<file path="config.mk">
export PLATFORM = asap7
export DESIGN_NAME = dmem_access_unit
export DESIGN_NICKNAME = d
export VERILOG_FILES = /design/src/rtl/dmem_access_unit.sv
export SDC_FILE = /design/constraint.sdc
export NUM_CORES = 1
export LEC_CHECK = 0
export BUFFER_PORTS_ARGS = -buffer_cell BUFx2_ASAP7_75t_R
export CORE_UTILIZATION = 45
export CORNER = TC
export DETAILED_ROUTE_END_ITERATION = 16
export PLACE_DENSITY = 0.74
export SKIP_CTS_REPAIR_TIMING = 1
export SLEW_MARGIN = 20
export SYNTH_ARGS = -nofsm -noshare
export SYNTH_HDL_FRONTEND = slang
export SYNTH_SLANG_ARGS = --single-unit
</file>
<file path="constraint.sdc">
# times in ps, capacitances in fF
create_clock -name clk -period 560 [get_ports clk]
set_input_delay 56 -clock clk [delete_from_list [all_inputs] [get_ports clk]]
set_output_delay 56 -clock clk [all_outputs]
set_load 1 [all_outputs]
</file>
<file path="src/rtl/dmem_access_unit.sv">
// Data-memory access sequencer: turns a MEM-stage load/store into one req/ack bus
// transaction and stalls the pipeline until it completes. Optional abort: MEM_TIMEOUT_EN.
module dmem_access_unit #(
    parameter int ADDR_W         = 32,
    parameter int DATA_W         = 32,
    parameter int TIMEOUT_CYCLES = 16
) (
    input  logic              clk,
    input  logic              rst,
    input  logic              mem_read,
    input  logic              mem_write,
    input  logic [ADDR_W-1:0] addr,
    input  logic [DATA_W-1:0] wdata,
    output logic              stall,
    output logic [DATA_W-1:0] rdata,
    output logic              rdata_valid,
    output logic              misalign_err,
    output logic              timeout_err,
    output logic              bus_req,
    output logic              bus_we,
    output logic [ADDR_W-1:0] bus_addr,
    output logic [DATA_W-1:0] bus_wdata,
    input  logic              bus_ack,
    input  logic [DATA_W-1:0] bus_rdata
);

    typedef enum logic [1:0] {IDLE, REQ, RESP} state_t;

    state_t state, state_nx;
    logic   acc, aligned, start, to_abort, timed_out;

    assign acc     = mem_read | mem_write;
    assign aligned = (addr[1:0] == 2'b00);

    always_ff @(posedge clk or posedge rst) begin
        if (rst) state <= IDLE;
        else     state <= state_nx;
    end

    always_comb begin
        state_nx     = state;
        start        = 1'b0;
        stall        = 1'b0;
        misalign_err = 1'b0;
        bus_req      = 1'b0;
        rdata_valid  = 1'b0;
        case (state)
            IDLE: begin
                if (acc) begin
                    if (aligned) begin
                        start    = 1'b1;
                        stall    = 1'b1;
                        state_nx = REQ;
                    end else begin
                        misalign_err = 1'b1;
                    end
                end
            end
            REQ: begin
                bus_req = 1'b1;
                stall   = 1'b1;
                // ack wins over an expiring timeout in the same cycle
                if (bus_ack || to_abort) state_nx = RESP;
            end
            RESP: begin
                rdata_valid = ~bus_we & ~timed_out;
                state_nx    = IDLE;
            end
            default: state_nx = IDLE;
        endcase
        // the pipeline must not see a stall or error while held in reset
        if (rst) begin
            stall        = 1'b0;
            misalign_err = 1'b0;
        end
    end

    always_ff @(posedge clk or posedge rst) begin
        if (rst) begin
            bus_addr  <= '0;
            bus_wdata <= '0;
            bus_we    <= 1'b0;
            rdata     <= '0;
        end else begin
            if (start) begin
                bus_addr  <= addr;
                bus_wdata <= wdata;
                bus_we    <= mem_write;
            end
            if (state == REQ && bus_ack && !bus_we) rdata <= bus_rdata;
        end
    end

`ifdef MEM_TIMEOUT_EN
    localparam int CW = $clog2(TIMEOUT_CYCLES + 1);

    logic [CW-1:0] cnt;
    logic          to_flag;

    assign to_abort    = (cnt == CW'(TIMEOUT_CYCLES - 1));
    assign timed_out   = to_flag;
    assign timeout_err = (state == RESP) & to_flag;

    always_ff @(posedge clk or posedge rst) begin
        if (rst) begin
            cnt     <= '0;
            to_flag <= 1'b0;
        end else if (start) begin
            cnt     <= '0;
            to_flag <= 1'b0;
        end else if (state == REQ) begin
            cnt     <= cnt + CW'(1);
            to_flag <= to_abort & ~bus_ack;
        end
    end
`else
    assign to_abort    = 1'b0;
    assign timed_out   = 1'b0;
    assign timeout_err = 1'b0;
`endif

endmodule

</file>
* Word-level counts from Yosys, hierarchy flattened
Index checks and enable logic that the tools add are counted.
** Cells by class
- Reduce and logical (&&, ||, !) cells :: 6
- Bitwise operators :: 2
- Add/subtract/negate cells :: 0
- Equal/unequal tests :: 5
- $lt $le $gt $ge :: 0
- Shift operators :: 0
- Div/mod/pow operators :: 0
- Multiply operators :: 0
- Mux-type cells :: 15
** Operator list (number)
- 2-to-1 mux 1 bit :: 10
- 2-to-1 mux 2 bit :: 3
- inequality test 2 bit (second input constant) :: 3
- zero test 2 bit :: 2
- case mux 2 bit (2 select lines) :: 1
- AND reduction 3 bit :: 1
- == test 2 x 1 -> 1 bit (second input constant) :: 1
- == test 2 bit (second input constant) :: 1
- logical AND 1 bit :: 2
- case mux 1 bit (2 select lines) :: 1
- zero test 1 bit :: 1
- NOT 1 bit :: 1
- bitwise OR 1 bit :: 1
** Storage, ports and cells
- Memories kept :: 0
- Bits in latches :: 0
- Input bits :: 101
- Output and inout port bits :: 102
- Word-level logic and storage cells :: 33
- Bits in registers :: 99
- Memory bits (writable) :: 0
- Memory bits (read-only) :: 0

* Depth between registers and ports, before layout
Gate-level depths: netlist of the first run.
- Depth in word-level cells :: 5
- Gate-level depth with buffers :: 6
- Mapped depth without buffers :: 3

* Worst setup path after synthesis of the first run
No wires, ideal clock.
- Path type :: in2out
- From :: input port rst
- To :: output port misalign_err
- Data arrival time :: 449.0 ps
- Stages on the path :: 2
- Buffers on the path :: 0
- Data required time :: 504.0 ps
- Path slack :: 55.0 ps
- Cells stage by stage :: INVx1 -> AND5x1
** On the way
- Cells in the longest elaborated chain, start to end :: 1
** Ends and longest elaborated chain
- start, declared :: line 9 : input logic rst,
- 2-to-1 mux 1 bit :: line 72 : if (rst) begin
- end, declared :: line 17 : output logic misalign_err,
No other way between the ends.

* Worst setup path in the final report of the first run
- From :: register state[0]
- To :: output port bus_req
** On the way
- Cells in the longest elaborated chain, start to end :: 2
** Ends and longest elaborated chain
- start, declared :: line 29 : state_t state, state_nx;
- start signal, assigned :: line 37 : else state <= state_nx;
- == test 2 x 1 -> 1 bit :: line 47 : case (state)
- 2-to-1 mux 1 bit :: line 47
- end, declared :: line 19 : output logic bus_req,
No other way between the ends.

==> results of run 1 <==
-- power groups by stage --
stage          registers (mW)  logic [mW]  clock network, mW
4_1_cts                 0.338       0.248              0.117
5_1_grt                 0.341       0.262              0.124
3_5_place_dp            0.343       0.248                  0
3_3_place_gp            0.343       0.245                  0
6_report                0.338       0.248              0.116
2_1_floorplan           0.335       0.155                  0
-- worst paths after layout --
path                       slack, ps           end     start  depth (start not counted)
setup / recovery                 166       bus_req  state[0]                          3
hold / removal                    11     rdata[27]       rst                          2
setup reg to reg                 219     rdata[23]    bus_we                          4
hold reg to reg                   56      rdata[7]  rdata[7]                          1
max in group asynchronous        384      state[0]       rst                          3
min in group clk                  32  bus_addr[29]  addr[29]                          3
-- critical path, delay by kind of cell (launching register included) --
kind / cells / cell delay, ps
DFF: 1 / 89
buffers and inverters: 2 / 132
and+or+nand+nor: 1 / 49
-- layout by cell type, fill, tap and decap left out --
cell,synthesis,routed
BUFx3,7,5
INVx1,132,131
INVx4,0,1
BUFx12f,3,1
TIELOx1,1,1
AND5x1,33,33
DFFASRHQNx1,99,99
BUFx4,0,9
INVx2,2,2
INVx5,0,1
OR4x1,64,64
BUFx2,28,203
NAND2x2,1,1
AND3x1,3,3
AND2x2,1,1
OA21x2,63,63
BUFx8,0,2
INVx3,0,2
AOI21x1,32,32
OAI21x1,1,1
AO21x1,1,1
OR2x6,1,1
TIEHIx1,1,99
BUFx16f,0,1
NOR2x1,2,2
NOR3x2,1,1
NOR2x2,1,1
-- metrics by stage --
stage	power [mW]	hold slack [ps]	area (um2)	utilization, %	cells
4_1_cts	0.703	13.1	89.2	59.1	849
2_1_floorplan	0.490	56.2	74.3	-	582
3_3_place_gp	0.587	57.9	87.6	58.0	833
6_report	0.702	10.6	89.8	59.5	851
3_5_place_dp	0.591	58.3	87.6	58.0	833
5_1_grt	0.727	9.22	89.8	59.5	851
-- layer usage --
layer  wire length, um  up-vias
M7                   0        -
M4                 209      108
M6                   0        0
M3                 743      486
M2                 630     3028
M5                 100        0
M1                   -     2046
-- synth_stat cells --
master,count,area share (%)
AND2x2,1,0.12
AND3x1,3,0.37
AND5x1,33,5.5
AO21x1,1,0.12
AOI21x1,32,5.3
BUFx12f,3,1.1
BUFx2,28,2.9
BUFx3,7,0.87
BUFx6f,7,1.5
DFFASRHQNx1,99,54
INVx1,132,8.2
INVx2,2,0.17
NAND2x2,1,0.21
NOR2x1,2,0.25
NOR2x2,1,0.21
NOR3x2,1,0.42
OA21x2,63,9.2
OAI21x1,1,0.17
OR2x6,1,0.25
OR4x1,64,9.3
TIEHIx1,1,0.062
TIELOx1,1,0.062
-- sequential cells by signal (all words and copies together) (netlist names) --
signal,cells
bus_addr,32
bus_wdata,32
rdata,32
state,2
bus_we,1
-- layout make-up --
class | instances | area (um2)
flip-flops and latches | 99 | 37.5
fillers | 822 | 61.1
repair buffers | 208 | 15.7
tie cells | 100 | 4.37
clock inverters | 3 | 0.262
inverters | 134 | 5.92
well taps | 90 | 2.62
multi-input cells | 204 | 22.0
clock buffers | 13 | 1.41
-- cell families after synthesis --
logic type / synth area share [%]
AOI/OAI and AO/OA: 14.8
buffers and inverters: 14.8
DFF: 53.6
other: 0.125
and+or+nand+nor: 16.7
==> impl_metrics.yaml, run 1 <==
status:
  status: "completed"
placement:
  dp_worst_setup_slack_ps: 223
  place.gp.congestion: 0.569
  dp_hpwl_um: 1200
  port-buffer-count: 201
clock_network:
  htreeDepth: 3
  clockBufferDepth: 2
  cts.sinks: 99
  cts-buffers-inserted: 9
  cts-root-buf: "BUFx4"
  insertion_delay_ps: 65
  cts_tree: "built"
  cts.clk_slew.worst_paths_ps: 30
route:
  firstDrtPassIters: 3
  drt-vias-per-instance: 6.66
  drcViolationCount: 0
  drtIter0Drc: 156
  routedWlPerCell_um: 1.98
  wirelength_um: 1680
  ant_nets: 0
  vias: 5668
global_route:
  grt_max_degree: 67
  use_m2_pct: 23.3
  use_m4_pct: 3.62
  grt_overflow_total: 0
  grt_pass1_vias: 5230
  grt_first_pass_wirelength_um: 2630
  top_usage_layer: "M2"
  grtUsagem3_pct: 17.0
  grt_usage_pct: 9.72
pwr:
  share_comb_of_total_power_pct: 35.3
  p_switching_uw: 231
  power.leakage_nw: 60.1
  ir_drop_mv: 1.80
  p_clk_share_pct: 16.5
  pwr-share-seq_pct: 48.1
  internal_power_uw: 470
  netSwitchingFraction_pct: 32.9
  power_per_cell_area_nw_per_um2: 7810
final_layout:
  drive_gt1_share_pct: 38.8
  diodes: 0
  syn_to_final_growth_pct: 28.3
  fin_nets: 857
synthesis:
  synth.distinct_cells: 22
  syn_area_um2: 70.0
  synth.avg_cell_area_um2: 0.145
  syn_inst: 484
  synth-seq-cells: 99
  seq_area_frac_synth_pct: 53.6
  synth_warnings: 1
die:
  initial_utilization_pct: 46.4
  row_count: 45
  die_h_um: 14.5
  die_x_um: 14.5
  fp.dieArea_um2: 209
  io_pins: 203
  core_area_um2: 151
critical_path:
  crit_path_max_incr_delay_ps: 111
  cp_max_fo: 34
  endpoint_kind: "primary output"
  worstPathCellList: "INVx1 -> AND2x2 -> BUFx2"
  critPathKind: "reg2out"
  startpoint_type: "register"
  cp.required_ps: 504
  critical_path.slowest_cell: "INVx1"
  cp.arrival_ps: 338
sta:
  hold_viol: 0
  min_period_over_period_pct: 70.4
  fmax_ghz: 2.54
  tns_ps: 0
  setup_violations: 0
  fin_crit_ps: 394
  worst_pin_slew_ps: 231
  slew_headroom_pct: 27.7
  slew_violations: 0
  fin_skew_ps: 3.62
  rsz0062_at_grt: "false"
  fin_ws_ps: 166
hold_path:
  holdCritPathClass: "in2async"
job:
  cap_violations: 0
(Power assumes the default switching activity.)
==> inputs of run 2 (changes only) <==
--- a/config.mk
+++ b/config.mk
@@ -9,7 +9,7 @@
 export CORE_UTILIZATION = 45
 export CORNER = TC
 export DETAILED_ROUTE_END_ITERATION = 16
-export PLACE_DENSITY = 0.74
+export PLACE_DENSITY = 0.77
 export SKIP_CTS_REPAIR_TIMING = 1
 export SLEW_MARGIN = 20
 export SYNTH_ARGS = -nofsm -noshare
==> constraint.sdc (replaced) <==
# times in ps, capacitances in fF
create_clock -name clk -period 345 [get_ports clk]
set_input_delay 34.5 -clock clk [delete_from_list [all_inputs] [get_ports clk]]
set_output_delay 34.5 -clock clk [all_outputs]
set_load 1 [all_outputs]
==> run 2 against run 1 <==
Final area rose by 0.16%. Non-clock buffer count rose by 6. Routed wire length fell by 1.2%. Largest cell class unchanged. Worst hold slack got worse by 3.3 ps. Sequential power rose by 60%. Global-route usage barely moved. Core utilization rose by 0.097 points. Sequential share of layout area fell by 0.068 points. Critical path depth did not move. Setup slack got worse by 130 ps. First-iteration DRC count rose by 38%.
==> impl_metrics.yaml, run 2 (synthesis gave the netlist of run 1 again) <==
status:
  status: "completed"
critical_path:
  cp.required_ps: 311
  r2r-end: "bus_wdata[20]"
  crit_buf_inv: 2
  r2r_slack_ps: 47
  critPathKind: "reg2out"
  rr_worst_depth: 4
  critical_path.slowest_cell: "DFFASRHQNx1"
  startpoint_type: "register"
  cp_max_fo: 15
  crit_path_max_incr_delay_ps: 88
  endpoint_kind: "primary output"
  cp.arrival_ps: 274
  r2r_start: "state[0]"
  worstPathCellList: "INVx1 -> AND2x2 -> BUFx2"
  path_delay_family: "flip-flops"
route:
  routedWlPerCell_um: 1.94
  drt-vias-per-instance: 6.61
  wirelength_um: 1660
  drcViolationCount: 0
  vias: 5664
  ant_nets: 0
  drtIter0Drc: 216
  firstDrtPassIters: 4
global_route:
  grt_usage_pct: 9.76
  grt_pass1_vias: 5374
  grt_overflow_total: 0
  grt_first_pass_wirelength_um: 2660
  grt_max_degree: 66
sta:
  fmax_ghz: 3.24
  tns_ps: 0
  setup_violations: 0
  slew_violations: 0
  min_period_over_period_pct: 89.4
  slew_headroom_pct: 38.8
  hold_viol: 0
  fin_ws_ps: 36.5
  rsz0062_at_grt: "false"
  worst_pin_slew_ps: 196
  fin_skew_ps: 4.17
  fin_crit_ps: 308
placement:
  port-buffer-count: 201
  dp_hpwl_um: 1210
  dp_worst_setup_slack_ps: 68.1
  place.gp.congestion: 0.570
  postPlaceCellArea_um2: 88.3
final_layout:
  fillers: 770
  final_common_cell: "BUFx2"
  fin_area_um2: 90.0
  reg.largest.list: "bus_addr: 32 flops, bus_wdata: 32 flops, rdata: 32 flops"
  register_area_um2: 37.5
  syn_to_final_growth_pct: 28.5
  diodes: 0
  multiInputGateArea_um2: 22.0
  drive_gt1_share_pct: 39.2
  final_cell_mix: "BUFx2 (205), INVx1 (131), DFFASRHQNx1 (99), TIEHIx1 (99), OR4x1 (64)"
  fin_nets: 863
clock_network:
  cts.clk_slew.worst_paths_ps: 28
  cts_tree: "built"
  cts-buffers-inserted: 9
  cts.sinks: 99
  htreeDepth: 3
  cts-root-buf: "BUFx4"
  insertion_delay_ps: 65
  clockBufferDepth: 2
die:
  row_count: 45
  initial_utilization_pct: 46.4
  core_area_um2: 151
  die_h_um: 14.5
  fp.dieArea_um2: 209
  io_pins: 203
  die_x_um: 14.5
hold_path:
  holdCritPathClass: "in2async"
pwr:
  ir_drop_mv: 3.24
  total_power_mw: 1.13
  power_per_cell_area_nw_per_um2: 12600
  power.leakage_nw: 59.9
job:
  cap_violations: 0
==> run 2: through the flow <==
step | util (%) | hold WS (ps) | std cells
after global placement | 58.5 | 57.7 | 840
final | 59.6 | 7.30 | 857
after global routing | 59.6 | 8.12 | 857
after detailed placement | 58.5 | 58.4 | 840
after CTS | 59.6 | -2.16 | 856
after floorplan | - | 49.1 | 582
==> run 2: worst max path at each step <==
| stage | startpoint | cells past startpoint | slack [ps] | end |
|---|---|---|---|---|
| floorplan | rst | 2 | 54 | misalign_err |
| global placement | state[0] | 4 | 77 | bus_addr[19] |
| detailed placement | state[0] | 4 | 68 | bus_wdata[20] |
| CTS | state[0] | 3 | 36 | bus_req |
| global route | state[0] | 3 | 25 | bus_req |
| finish | state[0] | 3 | 37 | bus_req |
==> run 2: cell type report <==
type,count,share of cell area (%)
Clock buffer,13,1.49
Timing Repair Buffer,214,17.7
Clock inverter,3,0.292
Inverter,134,6.58
Tap cell,90,2.92
Multi-Input combinational cell,204,24.5
Tie cell,100,4.86
Sequential cell,99,41.7
==> run 2: power by group <==
part / switching [mW] / leakage, nW / internal, mW / total [mW]
Combinational: 0.202 / 39.3 / 0.209 / 0.411
Sequential: 0.0602 / 18.7 / 0.479 / 0.540
Clock: 0.110 / 1.89 / 0.0722 / 0.182
Total: 0.372 / 59.9 / 0.760 / 1.13
==> run 2: routing by layer <==
metal / share of wire [%] / track usage, % / vias up / routed length (um)
M2: 35 / 23.3 / 2978 / 585
M7: 0 / 0 / - / 0
M4: 15 / 3.66 / 100 / 251
M1: - / - / 2057 / -
M3: 44 / 17.5 / 529 / 723
M5: 6.0 / 4.07 / 0 / 100
M6: 0 / 0 / 0 / 0
==> run 2: worst register-to-register path, delay by kind of cell, from the launching register on <==
family | cells | stage delay [ps]
simple gates | 2 | 105
flops | 1 | 88
buf+inv | 1 | 65
compound gates | 1 | 22
==> inputs of run 3 (changes only) <==
--- a/config.mk
+++ b/config.mk
@@ -6,10 +6,10 @@
 export NUM_CORES = 1
 export LEC_CHECK = 0
 export BUFFER_PORTS_ARGS = -buffer_cell BUFx2_ASAP7_75t_R
-export CORE_UTILIZATION = 45
+export CORE_UTILIZATION = 46
 export CORNER = TC
 export DETAILED_ROUTE_END_ITERATION = 16
-export PLACE_DENSITY = 0.77
+export PLACE_DENSITY = 0.78
 export SKIP_CTS_REPAIR_TIMING = 1
 export SLEW_MARGIN = 20
 export SYNTH_ARGS = -nofsm -noshare
==> run 3 against run 2 <==
Critical endpoint unchanged. First-iteration DRC count is 3.7% higher. Largest cell class unchanged. Clock skew increased by 0.47 ps. Final area about the same.
==> impl_metrics.yaml, run 3 (synthesis gave the netlist of run 1 again) <==
final_layout:
  fin_nets: 862
  reg.largest.list: "bus_addr: 32 flops, bus_wdata: 32 flops, rdata: 32 flops"
  fillers: 752
  final_common_cell: "BUFx2"
  drive_gt1_share_pct: 39.2
  syn_to_final_growth_pct: 28.7
  utilization_pct: 60.5
  final_cell_mix: "BUFx2 (203), INVx1 (131), DFFASRHQNx1 (99), TIEHIx1 (99), OR4x1 (64)"
  diodes: 0
critical_path:
  worstSetupEndpoint: "bus_req"
  path_depth: 4
  crit_start: "state[0]"
  startpoint_type: "register"
  cp_max_fo: 34
  path_delay_family: "flip-flops"
  cp.required_ps: 311
  crit_path_max_incr_delay_ps: 88
  cp.arrival_ps: 277
  r2r_slack_ps: 51
  crit_buf_inv: 3
  critPathKind: "reg2out"
  endpoint_kind: "primary output"
  rr_worst_depth: 4
  worstPathCellList: "INVx1 -> BUFx3 -> AND2x2 -> BUFx2"
  r2r_start: "state[0]"
  r2r-end: "bus_wdata[24]"
  critical_path.slowest_cell: "DFFASRHQNx1"
clock_network:
  cts.clk_slew.worst_paths_ps: 29
  cts-root-buf: "BUFx4"
  htreeDepth: 3
  cts_tree: "built"
  clockBufferDepth: 2
  cts-buffers-inserted: 9
  insertion_delay_ps: 66
  cts.sinks: 99
die:
  io_pins: 203
  die_h_um: 14.3
  fp.dieArea_um2: 205
  core_area_um2: 149
  row_count: 45
  initial_utilization_pct: 47.0
  die_x_um: 14.3
sta:
  slew_violations: 0
  worst_pin_slew_ps: 213
  fin_crit_ps: 311
  tns_ps: 0
  slew_headroom_pct: 33.4
  fin_ws_ps: 33.9
  hold_viol: 0
  min_period_over_period_pct: 90.2
  fin_skew_ps: 4.64
  setup_violations: 0
  rsz0062_at_grt: "false"
  fmax_ghz: 3.21
  fin_hold_ws_ps: 2.83
global_route:
  grt_first_pass_wirelength_um: 2660
  grt_overflow_total: 0
  grt_pass1_vias: 5286
  grt_max_degree: 100
  grt_usage_pct: 9.81
pwr:
  power.leakage_nw: 60.1
  ir_drop_mv: 3.06
  power_per_cell_area_nw_per_um2: 12700
  total_power_mw: 1.15
status:
  status: "completed"
route:
  drtIter0Drc: 224
  drt-vias-per-instance: 6.66
  ant_nets: 0
  firstDrtPassIters: 3
  routedWlPerCell_um: 1.92
  drcViolationCount: 0
  vias: 5698
  wirelength_um: 1650
placement:
  dp_hpwl_um: 1190
  dp_worst_setup_slack_ps: 73.8
  port-buffer-count: 201
  place.gp.congestion: 0.570
hold_path:
  holdCritPathClass: "in2async"
job:
  cap_violations: 0
-- run 3: area by class of cell --
class | count | area (um2) | share of cell area [%]
Sequential cell | 99 | 37.5 | 41.7
Timing Repair Buffer | 213 | 15.8 | 17.5
Clock buffer | 12 | 1.40 | 1.55
Tap cell | 90 | 2.62 | 2.91
Multi-Input combinational cell | 204 | 22.0 | 24.5
Clock inverter | 4 | 0.379 | 0.421
Inverter | 134 | 5.92 | 6.57
Tie cell | 100 | 4.37 | 4.86
-- run 3: report_power, final --
group          total, mW  internal, mW  switching [mW]  leakage (nW)
logic              0.409         0.208           0.201          39.2
registers          0.541         0.479          0.0613          18.7
clock network      0.198        0.0808           0.118          2.22
total               1.15         0.768           0.380          60.1
-- run 3: worst min-delay path: cells and delay by family --
family                 cells  cell delay (ps)
buffers and inverters      3               75
-- run 3: worst min-delay path by stage --
stage,endpoint,cells past startpoint
finish,rdata[8],3
global route,bus_addr[25],3
CTS,state[0],3
detailed placement,rdata[1],1
global placement,rdata[27],1
floorplan,state[0],2
-- run 3: through the flow --
step | cells | area [um2]
3_5_place_dp | 839 | 88.2
6_report | 856 | 90.1
5_1_grt | 856 | 90.1
4_1_cts | 855 | 90.0
3_3_place_gp | 839 | 88.2
2_1_floorplan | 582 | 74.3
-- run 3: metal layers --
metal  track usage (%)  up-vias  wire (um)
M1                   -     2055          -
M2                24.4     2965        585
M3                16.8      583        723
M4                3.84       95        259
M5                3.81        0         79
M6                   0        0          0
M7                   0        -          0
